--- config.mk ---
export PLATFORM = ihp-sg13g2
export DESIGN_NAME = leaf_out_stream_arbiter_flat
export DESIGN_NICKNAME = d
export VERILOG_FILES = /design/src/rtl/leaf_out_stream_arbiter_if.sv /design/src/rtl/leaf_out_stream_arbiter.sv /design/src/flat_wrapper.sv
export SDC_FILE = /design/constraint.sdc
export NUM_CORES = 1
export LEC_CHECK = 0
export BUFFER_PORTS_ARGS = -buffer_cell sg13g2_buf_2
export CORE_UTILIZATION = 46
export DETAILED_ROUTE_END_ITERATION = 16
export PLACE_DENSITY = 0.8
export RECOVER_POWER = 25
export SETUP_SLACK_MARGIN = 0.15
export SLEW_MARGIN = 15
export SYNTH_ARGS = -nofsm -noshare
export SYNTH_HDL_FRONTEND = slang
export SYNTH_SLANG_ARGS = --single-unit
--- constraint.sdc ---
create_clock -name clk -period 1.3 [get_ports clk]
set_input_delay 0.195 -clock clk [delete_from_list [all_inputs] [get_ports clk]]
set_output_delay 0.195 -clock clk [all_outputs]
set_load 0.02 [all_outputs]
--- src/rtl/leaf_out_stream_arbiter_if.sv ---
// rtl/leaf_out_stream_arbiter_if.sv - source streams and merged leaf-interface port
interface leaf_out_stream_arbiter_if #(
    parameter int NUM_SRC      = 4,
    parameter int PAYLOAD_BITS = 32
);
    logic [NUM_SRC*PAYLOAD_BITS-1:0] src_tdata;
    logic [NUM_SRC-1:0]              src_tvalid;
    logic [NUM_SRC-1:0]              src_tready;
    logic [PAYLOAD_BITS-1:0]         din_leaf_user2interface;
    logic                            vld_user2interface;
    logic                            ack_interface2user;

    // master: the arbiter side; slave: the kernel streams plus the leaf interface
    modport master (
        input  src_tdata, src_tvalid, ack_interface2user,
        output src_tready, din_leaf_user2interface, vld_user2interface
    );
    modport slave (
        output src_tdata, src_tvalid, ack_interface2user,
        input  src_tready, din_leaf_user2interface, vld_user2interface
    );
endinterface

--- src/rtl/leaf_out_stream_arbiter.sv ---
// rtl/leaf_out_stream_arbiter.sv - burst-locked round-robin merge of user output streams onto one leaf port
module leaf_out_stream_arbiter #(
    parameter int NUM_SRC      = 4,
    parameter int SRC_BITS     = 2,
    parameter int PAYLOAD_BITS = 32,
    parameter int BURST_LEN    = 16
) (
    input  logic                         clk,
    input  logic                         ap_rst_n,
    leaf_out_stream_arbiter_if.master    bus,
    output logic [SRC_BITS-1:0]          dout_src,
    output logic                         grant_vld,
    output logic [7:0]                   beat_cnt
);
    typedef enum logic {ARB, BURST} state_t;

    localparam logic [7:0] LAST_BEAT = 8'(BURST_LEN - 1);

    state_t                  state;
    logic [SRC_BITS-1:0]     grant;
    logic [SRC_BITS-1:0]     last_grant;
    logic [SRC_BITS-1:0]     pick;
    logic                    found;
    logic                    load_ok;
    logic                    sel_valid;
    logic                    xfer;
    logic [PAYLOAD_BITS-1:0] sel_data;

    assign load_ok = ~bus.vld_user2interface | bus.ack_interface2user;
    assign xfer    = grant_vld & load_ok & sel_valid;

    always_comb begin
        sel_valid      = 1'b0;
        sel_data       = '0;
        bus.src_tready = '0;
        for (int i = 0; i < NUM_SRC; i++) begin
            if (grant == SRC_BITS'(i)) begin
                sel_valid         = bus.src_tvalid[i];
                sel_data          = bus.src_tdata[i*PAYLOAD_BITS +: PAYLOAD_BITS];
                bus.src_tready[i] = grant_vld & load_ok;
            end
        end
    end

    // First valid source scanning upward from the one after last_grant
    always_comb begin
        found = 1'b0;
        pick  = '0;
        for (int k = 1; k <= NUM_SRC; k++) begin
            for (int i = 0; i < NUM_SRC; i++) begin
                if (!found && bus.src_tvalid[i] && ((int'(last_grant) + k) % NUM_SRC) == i) begin
                    found = 1'b1;
                    pick  = SRC_BITS'(i);
                end
            end
        end
    end

    always_ff @(posedge clk or negedge ap_rst_n) begin
        if (!ap_rst_n) begin
            state                       <= ARB;
            grant                       <= '0;
            last_grant                  <= SRC_BITS'(NUM_SRC - 1);
            grant_vld                   <= 1'b0;
            beat_cnt                    <= 8'd0;
            bus.vld_user2interface      <= 1'b0;
            bus.din_leaf_user2interface <= '0;
            dout_src                    <= '0;
        end else begin
            if (xfer) begin
                bus.vld_user2interface      <= 1'b1;
                bus.din_leaf_user2interface <= sel_data;
                dout_src                    <= grant;
            end else if (bus.ack_interface2user) begin
                bus.vld_user2interface <= 1'b0;
            end

            case (state)
                ARB: begin
                    if (found) begin
                        grant     <= pick;
                        beat_cnt  <= 8'd0;
                        grant_vld <= 1'b1;
                        state     <= BURST;
                    end
                end
                BURST: begin
                    // Under backpressure the grant is frozen; an idle source or a full burst releases it
                    if (load_ok) begin
                        if (!sel_valid || beat_cnt == LAST_BEAT) begin
                            last_grant <= grant;
                            grant_vld  <= 1'b0;
                            beat_cnt   <= 8'd0;
                            state      <= ARB;
                        end else begin
                            beat_cnt <= beat_cnt + 8'd1;
                        end
                    end
                end
            endcase
        end
    end
endmodule

--- src/flat_wrapper.sv ---
// flat-port wrapper written by rule: the top's interface ports become plain ports
module leaf_out_stream_arbiter_flat 
#(
    parameter int NUM_SRC      = 4,
    parameter int SRC_BITS     = 2,
    parameter int PAYLOAD_BITS = 32,
    parameter int BURST_LEN    = 16
)
  (clk, ap_rst_n, dout_src, grant_vld, beat_cnt, bus_src_tdata, bus_src_tvalid, bus_ack_interface2user, bus_src_tready, bus_din_leaf_user2interface, bus_vld_user2interface);
  leaf_out_stream_arbiter_if #(.NUM_SRC(NUM_SRC), .PAYLOAD_BITS(PAYLOAD_BITS)) bus_i ();
  input  logic clk;
  input  logic ap_rst_n;
  output logic [SRC_BITS-1:0] dout_src;
  output logic grant_vld;
  output logic [7:0] beat_cnt;
  input wire logic [$bits(bus_i.src_tdata)-1:0] bus_src_tdata;
  input wire logic [$bits(bus_i.src_tvalid)-1:0] bus_src_tvalid;
  input wire logic [$bits(bus_i.ack_interface2user)-1:0] bus_ack_interface2user;
  output wire logic [$bits(bus_i.src_tready)-1:0] bus_src_tready;
  output wire logic [$bits(bus_i.din_leaf_user2interface)-1:0] bus_din_leaf_user2interface;
  output wire logic [$bits(bus_i.vld_user2interface)-1:0] bus_vld_user2interface;
  assign bus_i.src_tdata = bus_src_tdata;
  assign bus_i.src_tvalid = bus_src_tvalid;
  assign bus_i.ack_interface2user = bus_ack_interface2user;
  assign bus_src_tready = bus_i.src_tready;
  assign bus_din_leaf_user2interface = bus_i.din_leaf_user2interface;
  assign bus_vld_user2interface = bus_i.vld_user2interface;
  leaf_out_stream_arbiter #(.NUM_SRC(NUM_SRC), .SRC_BITS(SRC_BITS), .PAYLOAD_BITS(PAYLOAD_BITS), .BURST_LEN(BURST_LEN)) u_core (.clk(clk), .ap_rst_n(ap_rst_n), .bus(bus_i), .dout_src(dout_src), .grant_vld(grant_vld), .beat_cnt(beat_cnt));
endmodule
Word-level counts from Yosys, hierarchy flattened
Cells that the tools add are included.
Cells by class
  add/subtract/negate cells: 5
  equality and inequality tests: 19
  multiplexer cells: 57
  bitwise operators: 9
  reductions and logical operators: 62
Operator list (number)
  logical NOT 32 bit: 4
  2-to-1 mux 32 bit: 4
  2-to-1 mux 1 bit: 33
  logical AND 1 bit: 31
  2-to-1 mux 2 bit: 14
  == test 3 bit (second input constant): 8
  2-to-1 mux 8 bit: 3
  logical NOT 1 bit: 16
  one-hot mux 8 bit (2 select lines): 1
  == test 3 x 2 -> 1 bit (second input constant): 4
  adder 8 x 1 -> 8 bit (second input constant): 1
  == test 8 x 4 -> 1 bit (second input constant): 1
  OR reduction 2 bit: 4
  AND reduction 3 bit: 2
  adder 2 x 1 -> 2 bit (second input constant): 2
  adder 2 bit (second input constant): 2
  AND 1 bit (first input constant): 4
  == test 2 bit (second input constant): 2
  != test 2 bit (second input constant): 2
  one-hot mux 1 bit (2 select lines): 2
  AND reduction 2 bit: 2
  AND 1 bit: 2
  == test 2 x 1 -> 1 bit (second input constant): 1
  logical NOT 2 bit: 1
  5 further kinds: 6
Storage, ports and cells
  register bits: 49
  input bits: 135
  output and inout port bits: 48
  logic and storage cells: 160

Logic depth before layout (Yosys ltp)
Gate-level depths: netlist of run 1.
  depth after elaboration: 68
  mapped depth: 7
  depth with buffers taken out: 5

Worst setup path after synthesis of run 1
OpenSTA, ideal clock, no wires.
  kind: flip-flop to flip-flop
  start point: register u_core.beat_cnt[0]
  end point: register u_core.grant_vld
  library setup time: 120 ps
  data arrival time: 1032 ps
  data required time: 1180 ps
  slack: 149 ps
  stages on the path, launching flop included: 5
  path buffers: 0
  clock period less this slack: 1151 ps
  cells stage by stage: dfrbpq_1 nand4_1 o21ai_1 nand3_1 a21o_1
Between the ends
  cells in the longest elaborated chain, start to end: 4
RTL lines
  start: declaration: line leaf_out_stream_arbiter.sv:13  | output logic [7:0] beat_cnt
  start signal: assignment: line leaf_out_stream_arbiter.sv:96  | beat_cnt <= beat_cnt + 8'd1;
  == test 8 x 4 -> 1 bit: line leaf_out_stream_arbiter.sv:90  | if (!sel_valid || beat_cnt == LAST_BEAT) begin
  logical OR 1 bit: line leaf_out_stream_arbiter.sv:90
  != test 2 bit (no source line)
  AND reduction 3 bit (no source line)
  end signal: assignment: line leaf_out_stream_arbiter.sv:64  | grant_vld <= 1'b0;
  end signal: assignment: line leaf_out_stream_arbiter.sv:83  | grant_vld <= 1'b1;
  end signal: assignment: line leaf_out_stream_arbiter.sv:92  | grant_vld <= 1'b0;
  end: declaration: line leaf_out_stream_arbiter.sv:12  | output logic grant_vld,
Every way passes these cells.
A chain may end at the register's enable or synchronous reset.

Final worst setup path of run 1
  start point: register u_core.grant[1]
  end point: register u_core.beat_cnt[2]
Between the ends
  cells in the longest elaborated chain, start to end: 10
RTL lines
  start: declaration: line leaf_out_stream_arbiter.sv:20  | logic [SRC_BITS-1:0] grant;
  start signal: assignment: line leaf_out_stream_arbiter.sv:81  | grant <= pick;
  logical NOT 2 bit: line leaf_out_stream_arbiter.sv:37  | if (grant == SRC_BITS'(i)) begin
  2-to-1 mux 1 bit (3 in a row): line leaf_out_stream_arbiter.sv:37
  2-to-1 mux 1 bit *: line leaf_out_stream_arbiter.sv:37
  logical NOT 1 bit *: line leaf_out_stream_arbiter.sv:90
  logical OR 1 bit *: line leaf_out_stream_arbiter.sv:90
  2-to-1 mux 8 bit *: line leaf_out_stream_arbiter.sv:90
  2-to-1 mux 8 bit *: line leaf_out_stream_arbiter.sv:89  | if (load_ok) begin
  one-hot mux 8 bit (2 select lines) *: line leaf_out_stream_arbiter.sv:78  | case (state)
Every way passes the cells marked *; elsewhere a longest branch is shown, timed or not. The select of a mux whose other input is x is not followed.

==> qor.txt, run 1 <==
fin nets: 574
Sequential Area: 2410 µm²
ys flop type: dfrbpq_1
Metal3 Use GR: 0.131
Most common cell on crit path: o21ai_1
crit share post-route: 0.867
Worst path slowest cell: mux4_1
min-delay worst type: input port to flip-flop
Setup Viol. Count Final: 0
crit path kind: flip-flop to flip-flop
post-DR vias/cell: 5.80
grt total ovfl: 0
vias in the first global route: 2750
Relative slew margins: 0.894
pwr/cell area: 1050 nW/µm²
TritonCTS Buffers: 9
DRC: 0
Most Crowded Layer GR: Metal2
Pre-Repair DR Iteration Count: 4
largest net degree at the start of global routing: 9
Bufs and invs on worst path: 1
Tapcell Cnt: 0
die width: 141 µm
multi-input logic area: 2620 µm²
RSZ-0062 raised after global routing: true
Final Hold Viols: 0
initial core utilization: 0.482
sequential fraction of the synthesis area: 0.462
max-fanout violation count: 0
fill count: 536
Std-Cell Rows: 27
GR Metal4 Demand/Resource: 0
syn_area_per_cell: 24.2 µm²
area of the core: 10800 µm²
Largest stage delay, worst path: 0.22 ns
minimum clock period: 1.13 ns
area grow syn2layout: 42.2%
Worst path depth: 6
crit path launch type: flip-flop
Yosys reg bits: 49
CTS HTree Levels: 3
ordered list of cells on the worst path: mux4_1 > o21ai_1 > buf_2 > or3_2 > or3_1 > o21ai_1
cell count of the worst hold path: 3
post-route ant nets: 0
root buf cell: buf_4
Critical Path End Type: flip-flop
initial DRC count: 214
DP HPWL: 11700 µm
IO buf count: 182
worst vdd ir: 13300 µV
die height: 141 µm
CP top delay family: simple AND/OR/NAND/NOR gates
initial antenna violation count: 0
Total GRT Usage: 0.0914
Distinct cells, synth: 27
Pleak: 263 nW
Netlist Area Pre-Place: 5190 µm²
Mapped Cells: 215
first-pass GRT wire length: 19900 µm
top cells by area, synth: dfrbpq_1 46%, mux4_1 24%, mux2_1 12%, o21ai_1 2.4%, a21oi_1 1.7%
die footprint: 20000 µm²
worst hold margin: 0.178 ns
Setup TNS Final: 0 ns
Worst EP required: 1.40 ns
clock buffer depth: 2
routed wirelength normalized by instance count: 31.3 µm
CTS Sinks: 49
Slew Viols, Final: 0
Worst Tran Pin Value: 0.266 ns
vias: 2577
gpl congestion: 0.603
Ports: 183
dominant cell type by area after synthesis: dfrbpq_1
Total Wirelength: 13900 µm
share of cells above drive strength 1: 0.495
synth warn: 1
clock latency at the later pin of the worst-skew pair: 0.23 ns
Critical Path Fanout Max: 6
max-cap check violation count: 0
top-area cell type share of the netlist area: 0.462
fmax: 887 MHz
final design utilization: 0.685
R2R cell count: 6
syn nets: 350
Metal2 usage: 0.249
Clock Skew: 0.00510 ns
Diodes inserted: 0
status: finished clean
Clk pin slew, worst setup/hold paths: 0.05 ns
CP arrival: 1.23 ns
CTS tree: done
-- cells by family (layout without fill, tap and decap cells) --
family	after synthesis	after routing	share of synthesized area
flops	49	49	0.462
compound gates	29	29	0.0531
buf+inv	24	253	0.0384
simple gates	45	45	0.0818
mux	68	68	0.364
-- per-stage QoR --
stage / cells / total power (W) / cell area (µm²) / worst slack, ns
floorplan: 215 / 0.00585 / 5190 / 0.152
global placement: 415 / 0.00686 / 6970 / 0.129
detailed placement: 415 / 0.00694 / 6970 / 0.0913
CTS: 433 / 0.00765 / 7210 / 0.0965
global route: 444 / 0.00817 / 7380 / 0.109
finish: 444 / 0.00779 / 7380 / 0.172
-- cell usage in the layout (no fill, tap or decap), types with 3 or more instances in the layout --
cell type    n
buf_4       12
buf_8        5
a22oi_1      3
nand2_1     11
dfrbpq_2     6
nor2_1       4
a21oi_1     10
mux4_1      33
buf_1       30
o21ai_1     14
buf_2      188
dfrbpq_1    43
or3_1        4
inv_1       16
nor3_1       3
mux2_1      35
-- cells in the mapped netlist (all sizes together), types with 2 or more instances --
master and count:
nand2 12, a22oi 3, inv 10, dfrbpq 49, a21oi 10, o21ai 14
nand2b 3, mux4 33, nand3 2, nand3b 2, a21o 2, mux2 35
and2 3, or3 5, and3 2, nor2 5, buf 14, nor3 5
nor2b 2
-- final timing paths --
| path | start | endpoint | slack [ns] |
|---|---|---|---|
| worst min register to register | u_core.dout_src[0] | u_core.dout_src[0] | 0.30 |
| worst min-delay path | bus_src_tvalid[3] | u_core.grant[1] | 0.18 |
| worst max register to register | u_core.grant[1] | u_core.beat_cnt[2] | 0.17 |
| worst max-delay path | u_core.grant[1] | u_core.beat_cnt[2] | 0.17 |
| min in group asynchronous | ap_rst_n | u_core.bus.din_leaf_user2interface[22] | 0.25 |
| max in group asynchronous | ap_rst_n | u_core.grant_vld | 0.59 |
-- where the power goes --
group / switching [W] / internal (W)
registers: 0.000260 / 0.00299
clock network: 0.000339 / 0.000272
logic: 0.00162 / 0.00230
-- sequential cells by signal (all words and copies together), names as in the netlist --
signal,flops
u_core.grant_vld,1
u_core.bus.vld_user2interface,1
u_core.last_grant,2
u_core.dout_src,2
u_core.state,1
u_core.beat_cnt,8
u_core.grant,2
u_core.bus.din_leaf_user2interface,32
-- metal layers --
metal	share of wire	routed length (µm)
Metal4	0.018	255
Metal2	0.58	8070
Metal5	0	0
Metal3	0.40	5600
-- area by class of cell --
cell class                 count  area share
multi-input combinational    142       0.355
sequential                    49       0.327
timing repair buffer         227       0.288
clock buffer                   9      0.0177
inverter                      10     0.00762
clock inverter                 7     0.00516
-- tightest hold or removal path, cell delays in order --
cell and delay, ns:
buf_2 0.08, nand2_1 0.04, a21oi_1 0.05
-- repair_timing --
item,CTS,global route
resized for setup,13,17
hold buffers,0,0
cloned,0,0
pin swaps,2,8
setup buffers,2,11
setup endpoints to repair,18,30
No activity file was read; power rests on OpenSTA's default activity.
==> run 2, diff against run 1 <==
CAP_MARGIN = 20   (was not set)
CORE_UTILIZATION = 47   (was 46)
CTS_BUF_LIST = sg13g2_buf_4 sg13g2_buf_8   (was not set)
PLACE_DENSITY = 0.81   (was 0.8)
==> run 2 against run 1 <==
  * Worst hold slack better by 0.0041 ns
  * Non-clock buffer count stayed put
  * Clock power is 1% lower
  * Global-route usage is 0.084 points lower
  * Sequential cell count stayed put
  * Register-to-register slack hardly changed
  * Setup slack better by 0.0034 ns
  * First-iteration DRC count is 49% lower
  * Via count is 2.9% lower
  * Final cell count stayed put
  * Clock skew is 0.0038 ns higher
  * Critical path depth stayed put
==> qor.txt, run 2 (same netlist as run 1, synthesis figures left out) <==
status: finished clean
Setup TNS Final: 0 ns (unchanged)
Diodes inserted: 0 (unchanged)
CP top delay family: simple AND/OR/NAND/NOR gates
clock latency at the later pin of the worst-skew pair: 0.24 ns (about the same)
RSZ-0062 raised after global routing: true
Critical Path End Type: flip-flop
Post-CTS Hold Buffers: 0 (unchanged)
routed wirelength normalized by instance count: 30.0 µm (-4.4%)
CP arrival: 1.23 ns (about the same)
Setup Viol. Count Final: 0 (unchanged)
max FFs per register: 32 (unchanged)
initial core utilization: 0.486 (+0.00442)
Largest stage delay, worst path: 0.23 ns (about the same)
post-route ant nets: 0 (unchanged)
switching power: 0.00215 W (-3.2%)
logic gate share of total power: 0.492 (-0.012)
commonest non-fill, non-tap cell in the layout: buf_2
max-cap check violation count: 0 (unchanged)
Clk pin slew, worst setup/hold paths: 0.05 ns (about the same)
minimum clock period: 1.12 ns (-0.00341 ns)
pwr/cell area: 1040 nW/µm² (-1.1%)
DRC: 0 (unchanged)
initial antenna violation count: 0 (unchanged)
dpl ws: 0.0787 ns (-0.0126 ns)
Most common cell on crit path: o21ai_1
Worst path depth: 6 (unchanged)
die height: 140 µm (-0.81%)
CTS tree: done
DP HPWL: 11400 µm (-3.0%)
WHS Endpoint: u_core.grant[1]
Sw Share: 0.283 (-0.00241)
Bufs and invs on worst path: 1 (unchanged)
Worst Tran Pin Value: 0.245 ns (-0.0212 ns)
commonest cells after routing, fill and taps aside: 192 x buf_2, 45 x dfrbpq_1, 35 x mux2_1, 33 x mux4_1, 30 x buf_1
PnR worst setup slack: 0.176 ns (+0.00341 ns)
Slew Viols, Final: 0 (unchanged)
worst hold margin: 0.182 ns (+0.00415 ns)
Internal: 0.00545 W (-2.1%)
Relative slew margins: 0.902 (+0.00845)
root buf cell: buf_4
die footprint: 19600 µm² (-1.6%)
CTS HTree Levels: 3 (unchanged)
share of cells above drive strength 1: 0.486 (-0.00901)
area grow syn2layout: 40.4%
largest net degree at the start of global routing: 9 (unchanged)
max-fanout violation count: 0 (unchanged)
critical hold path startpoint: bus_src_tvalid[3]
vias in the first global route: 2731 (-0.69%)
Flop pwr share: 0.428 (+0.010)
IO buf count: 182 (unchanged)
flop-to-flop setup slack: 0.18 ns (about the same)
Clock Skew: 0.00890 ns (+0.00380 ns)
Pleak: 268 nW (+2.0%)
Total Wirelength: 13300 µm (-4.4%)
area of the core: 10700 µm² (-0.91%)
grt total ovfl: 0 (unchanged)
Tapcell Cnt: 0 (unchanged)
die width: 140 µm (-0.81%)
most flop-heavy register: u_core.bus.din_leaf_user2interface
Reg2Reg Launch Point: u_core.grant[1]
fill count: 495 (-7.6%)
first-pass GRT wire length: 19400 µm (-2.2%)
design area: 7290 µm² (-1.3%)
Largest regs: u_core.bus.din_leaf_user2interface x32, u_core.beat_cnt x8
Worst EP required: 1.41 ns (about the same)
Critical Path Fanout Max: 6 (unchanged)
worst vdd ir: 7950 µV (-40%)
TritonCTS Buffers: 9 (unchanged)
clock buffer depth: 2 (unchanged)
area of placed instances: 6970 µm² (about the same)
R2R cell count: 6 (unchanged)
crit path kind: flip-flop to flip-flop
min-delay worst type: input port to flip-flop
post-DR vias/cell: 5.64 (-2.9%)
Final Hold Viols: 0 (unchanged)
gpl congestion: 0.606 (+0.40%)
ordered list of cells on the worst path: mux4_1 > o21ai_1 > buf_1 > or3_2 > or3_1 > o21ai_1
Std-Cell Rows: 27 (unchanged)
power share of the clock group: 0.079 (about the same)
vias: 2502 (-2.9%)
crit share post-route: 0.865 (-0.00262)
Ports: 183 (unchanged)
initial DRC count: 110 (-49%)
crit path launch type: flip-flop
fin nets: 574 (unchanged)
cell count of the worst hold path: 3 (unchanged)
Pre-Repair DR Iteration Count: 4 (unchanged)
Total GRT Usage: 0.0906 (-0.000840)
Worst path slowest cell: mux4_1
Worst R2R End: u_core.beat_cnt[3]
fmax: 889 MHz (+0.30%)
CTS Sinks: 49 (unchanged)
-- run 2: changes by cell type in the layout (fill, tap and decap cells not counted), moves of 2 or more --
cell and change:
buf_8 -4, dfrbpq_1 +2, buf_2 +4, dfrbpq_2 -2
-- run 2: metal layers --
metal	vias up	part of all wire	track usage	routed length, µm
Metal1	1350	-	-	-
Metal2	1124	0.56	0.236	7460
Metal3	28	0.43	0.139	5730
Metal4	0	0.0086	0	115
Metal5	-	0	0	0
-- run 2: layout make-up --
| type | instances | area (µm²) | share of cell area |
|---|---|---|---|
| clock inverters | 7 | 38.1 | 0.00523 |
| inverters | 10 | 54.4 | 0.00747 |
| clock buffers | 9 | 131 | 0.0179 |
| flip-flops and latches | 49 | 2410 | 0.330 |
| multi-input cells | 142 | 2620 | 0.359 |
| repair buffers | 227 | 2040 | 0.280 |
-- run 2: worst min-delay path: cells and delay by family --
kind	cells	cell delay (ns)
buf+inv	1	0.08
compound gates	1	0.06
simple gates	1	0.04
-- run 2: how the worst max path moves through the flow --
stage | start | endpoint | slack (ns)
after global routing | u_core.grant[1] | u_core.beat_cnt[3] | 0.12
after detailed placement | bus_src_tvalid[1] | u_core.beat_cnt[5] | 0.08
after CTS | u_core.grant[0] | bus_src_tready[1] | 0.09
final | u_core.grant[1] | u_core.beat_cnt[3] | 0.18
after global placement | u_core.grant[1] | u_core.bus.din_leaf_user2interface[27] | 0.13
after floorplan | u_core.beat_cnt[0] | u_core.grant_vld | 0.15
-- run 2: power groups by stage --
stage / Sequential (W) / Clock [W] / Combinational, W
3_5_place_dp: 0.00327 / 0 / 0.00363
6_report: 0.00326 / 0.000604 / 0.00374
4_1_cts: 0.00326 / 0.000617 / 0.00364
2_1_floorplan: 0.00355 / 0 / 0.00230
3_3_place_gp: 0.00326 / 0 / 0.00356
5_1_grt: 0.00332 / 0.000675 / 0.00398
-- run 2: timing repair --
item | CTS | global route
gates resized for setup | 6 | 14
setup buffers | 0 | 10
setup endpoints to repair | 36 | 46
pin swaps | 0 | 7
-- run 2: per-stage QoR --
stage / util / cells / total power, W
6_report: 0.682 / 444 / 0.00760
2_1_floorplan: - / 215 / 0.00585
3_5_place_dp: 0.653 / 418 / 0.00690
4_1_cts: 0.670 / 434 / 0.00752
5_1_grt: 0.682 / 444 / 0.00797
3_3_place_gp: 0.653 / 418 / 0.00682
==> run 3, diff against run 2 <==
GPL_TIMING_DRIVEN = 0   (was not set)
==> run 3 against run 2 <==
  * Sequential cell count unchanged
  * Clock-buffer cell count unchanged
  * Clock power increased by 1%
  * Combinational power increased by 24%
  * Total power increased by 11%
==> qor.txt, run 3 (same netlist as run 1, synthesis figures left out) <==
Sw Share: 0.281 (-0.00150)
CTS Sinks: 49 (unchanged)
Flop pwr share: 0.383 (-0.045)
fin cells: 450 (+1.4%)
R2R cell count: 9 (+3)
DP HPWL: 11900 µm (+4.6%)
Worst Tran Pin Value: 0.253 ns (+0.00744 ns)
Clock Skew: 0.00713 ns (-0.00177 ns)
grt total ovfl: 0 (unchanged)
routed wirelength normalized by instance count: 32.1 µm (+7.1%)
design area: 7780 µm² (+6.8%)
worst vdd ir: 9720 µV (+22%)
fin nets: 580 (+1.0%)
root buf cell: buf_4
Tapcell Cnt: 0 (unchanged)
die footprint: 19600 µm² (unchanged)
vias in the first global route: 2832 (+3.7%)
commonest cells after routing, fill and taps aside: 175 x buf_2, 49 x dfrbpq_1, 36 x buf_1, 35 x mux2_1, 33 x mux4_1
clock latency at the later pin of the worst-skew pair: 0.23 ns (about the same)
flop-to-flop setup slack: 0.05 ns (-0.12 ns)
Pre-Repair DR Iteration Count: 4 (unchanged)
RSZ-0062 raised after global routing: true
Largest regs: u_core.bus.din_leaf_user2interface x32, u_core.beat_cnt x8
crit path kind: flip-flop to flip-flop
crit share post-route: 0.958 (+0.0935)
max FFs per register: 32 (unchanged)
status: finished clean
Std-Cell Rows: 27 (unchanged)
switching power: 0.00238 W (+11%)
die height: 140 µm (unchanged)
commonest non-fill, non-tap cell in the layout: buf_2
Internal: 0.00609 W (+12%)
crit path launch type: flip-flop
Pleak: 254 nW (-5.5%)
initial core utilization: 0.486 (unchanged)
CP arrival: 1.35 ns (+0.12 ns)
area grow syn2layout: 49.9%
CTS tree: done
largest net degree at the start of global routing: 9 (unchanged)
critical hold path startpoint: bus_src_tvalid[3]
Critical Path Fanout Max: 8 (+2)
Post-CTS Hold Buffers: 0 (unchanged)
fmax: 803 MHz (-9.8%)
WHS Endpoint: u_core.grant[1]
vias: 2648 (+5.8%)
min-delay worst type: input port to flip-flop
Worst EP required: 1.41 ns (about the same)
gpl congestion: 0.605 (-0.15%)
TritonCTS Buffers: 9 (unchanged)
logic gate share of total power: 0.545 (+0.053)
die width: 140 µm (unchanged)
pwr/cell area: 1090 nW/µm² (+4.4%)
DRC: 0 (unchanged)
clock buffer depth: 2 (unchanged)
Slew Viols, Final: 0 (unchanged)
Final Hold Viols: 0 (unchanged)
Total GRT Usage: 0.0983 (+0.00772)
post-route ant nets: 0 (unchanged)
Critical Path End Type: flip-flop
total chip power: 0.00847 W (+11%)
Reg2Reg Launch Point: u_core.grant[1]
CTS HTree Levels: 3 (unchanged)
fill count: 453 (-8.5%)
IO buf count: 182 (unchanged)
worst hold margin: 0.185 ns (+0.00356 ns)
max-fanout violation count: 0 (unchanged)
Ports: 183 (unchanged)
area of the core: 10700 µm² (unchanged)
Relative slew margins: 0.899 (-0.00297)
max-cap check violation count: 0 (unchanged)
Setup Viol. Count Final: 0 (unchanged)
cell count of the worst hold path: 3 (unchanged)
placed insts: 418 (unchanged)
power share of the clock group: 0.072 (-0.007)
Worst R2R End: u_core.bus.din_leaf_user2interface[8]
initial antenna violation count: 0 (unchanged)
Clk pin slew, worst setup/hold paths: 0.05 ns (about the same)
post-DR vias/cell: 5.88 (+4.4%)
minimum clock period: 1.25 ns (+0.121 ns)
area of placed instances: 7000 µm² (+0.34%)
Total Wirelength: 14400 µm (+8.5%)
Diodes inserted: 0 (unchanged)
most flop-heavy register: u_core.bus.din_leaf_user2interface
share of cells above drive strength 1: 0.473 (-0.0132)
first-pass GRT wire length: 21100 µm (+8.5%)
initial DRC count: 142 (+29%)
## run 3: changes by cell type in the layout (fill, tap and decap cells not counted), moves of 4 or more
cell / before / now
buf_1: 30 / 36
buf_16: 0 / 9
buf_2: 192 / 175
buf_8: 1 / 10
dfrbpq_1: 45 / 49
dfrbpq_2: 4 / 0
## run 3: through the flow
| step | TNS (ns) | setup slack, ns | utilization |
|---|---|---|---|
| final | 0 | 0.0542 | 0.729 |
| after detailed placement | -17.16 | -0.556 | 0.655 |
| after floorplan | 0 | 0.152 | - |
| after global routing | -0.00470 | -0.00470 | 0.729 |
| after global placement | 0 | 0.0563 | 0.641 |
| after CTS | 0 | 0.0748 | 0.727 |
## run 3: worst max-delay path by stage
stage | from | to | slack [ns] | cells after the start
after floorplan | u_core.beat_cnt[0] | u_core.grant_vld | 0.15 | 4
after CTS | u_core.grant[0] | bus_src_tready[2] | 0.07 | 7
after global placement | bus_src_tvalid[1] | u_core.bus.din_leaf_user2interface[24] | 0.06 | 6
after detailed placement | u_core.grant[0] | u_core.bus.din_leaf_user2interface[5] | -0.56 | 9
final | u_core.grant[1] | u_core.bus.din_leaf_user2interface[8] | 0.05 | 9
after global routing | u_core.beat_cnt[0] | u_core.grant_vld | -0.005 | 6
## run 3: worst max-delay path: stages (launching register included)
cell	delay [ns]
dfrbpq_1	0.20
buf_8	0.08
mux4_1	0.23
buf_1	0.09
nand2_1	0.04
buf_2	0.10
buf_16	0.09
buf_8	0.07
buf_16	0.07
mux2_1	0.15
## run 3: power by group through the flow
stage	Combinational [W]	Clock, W	Sequential (W)
floorplan	0.00230	0	0.00355
global placement	0.00358	0	0.00325
detailed placement	0.00377	0	0.00326
CTS	0.00462	0.000620	0.00325
global route	0.00487	0.000683	0.00330
finish	0.00462	0.000613	0.00324
## run 3: final cells by class
cell class                 count  area, µm²  share of cell area
clock inverter                 7       38.1             0.00490
clock buffer                   9        131              0.0168
buffer                        14        279              0.0359
inverter                      10       59.9             0.00769
multi-input combinational    142       2620               0.336
timing repair buffer         219       2260               0.290
sequential                    49       2400               0.308
## run 3: per-layer routing
metal | GRT usage | vias to the layer above | routed length [µm]
Metal5 | 0 | - | 0
Metal2 | 0.260 | 1226 | 7960
Metal3 | 0.147 | 53 | 6140
Metal4 | 0 | 0 | 331
Metal1 | - | 1369 | -
## run 3: timing repair
| action | 4_1_cts | 5_1_grt |
|---|---|---|
| pin swaps | 12 | 5 |
| setup endpoints to repair | 53 | 43 |
| gates resized for setup | 56 | 2 |
| setup buffers | 13 | 3 |
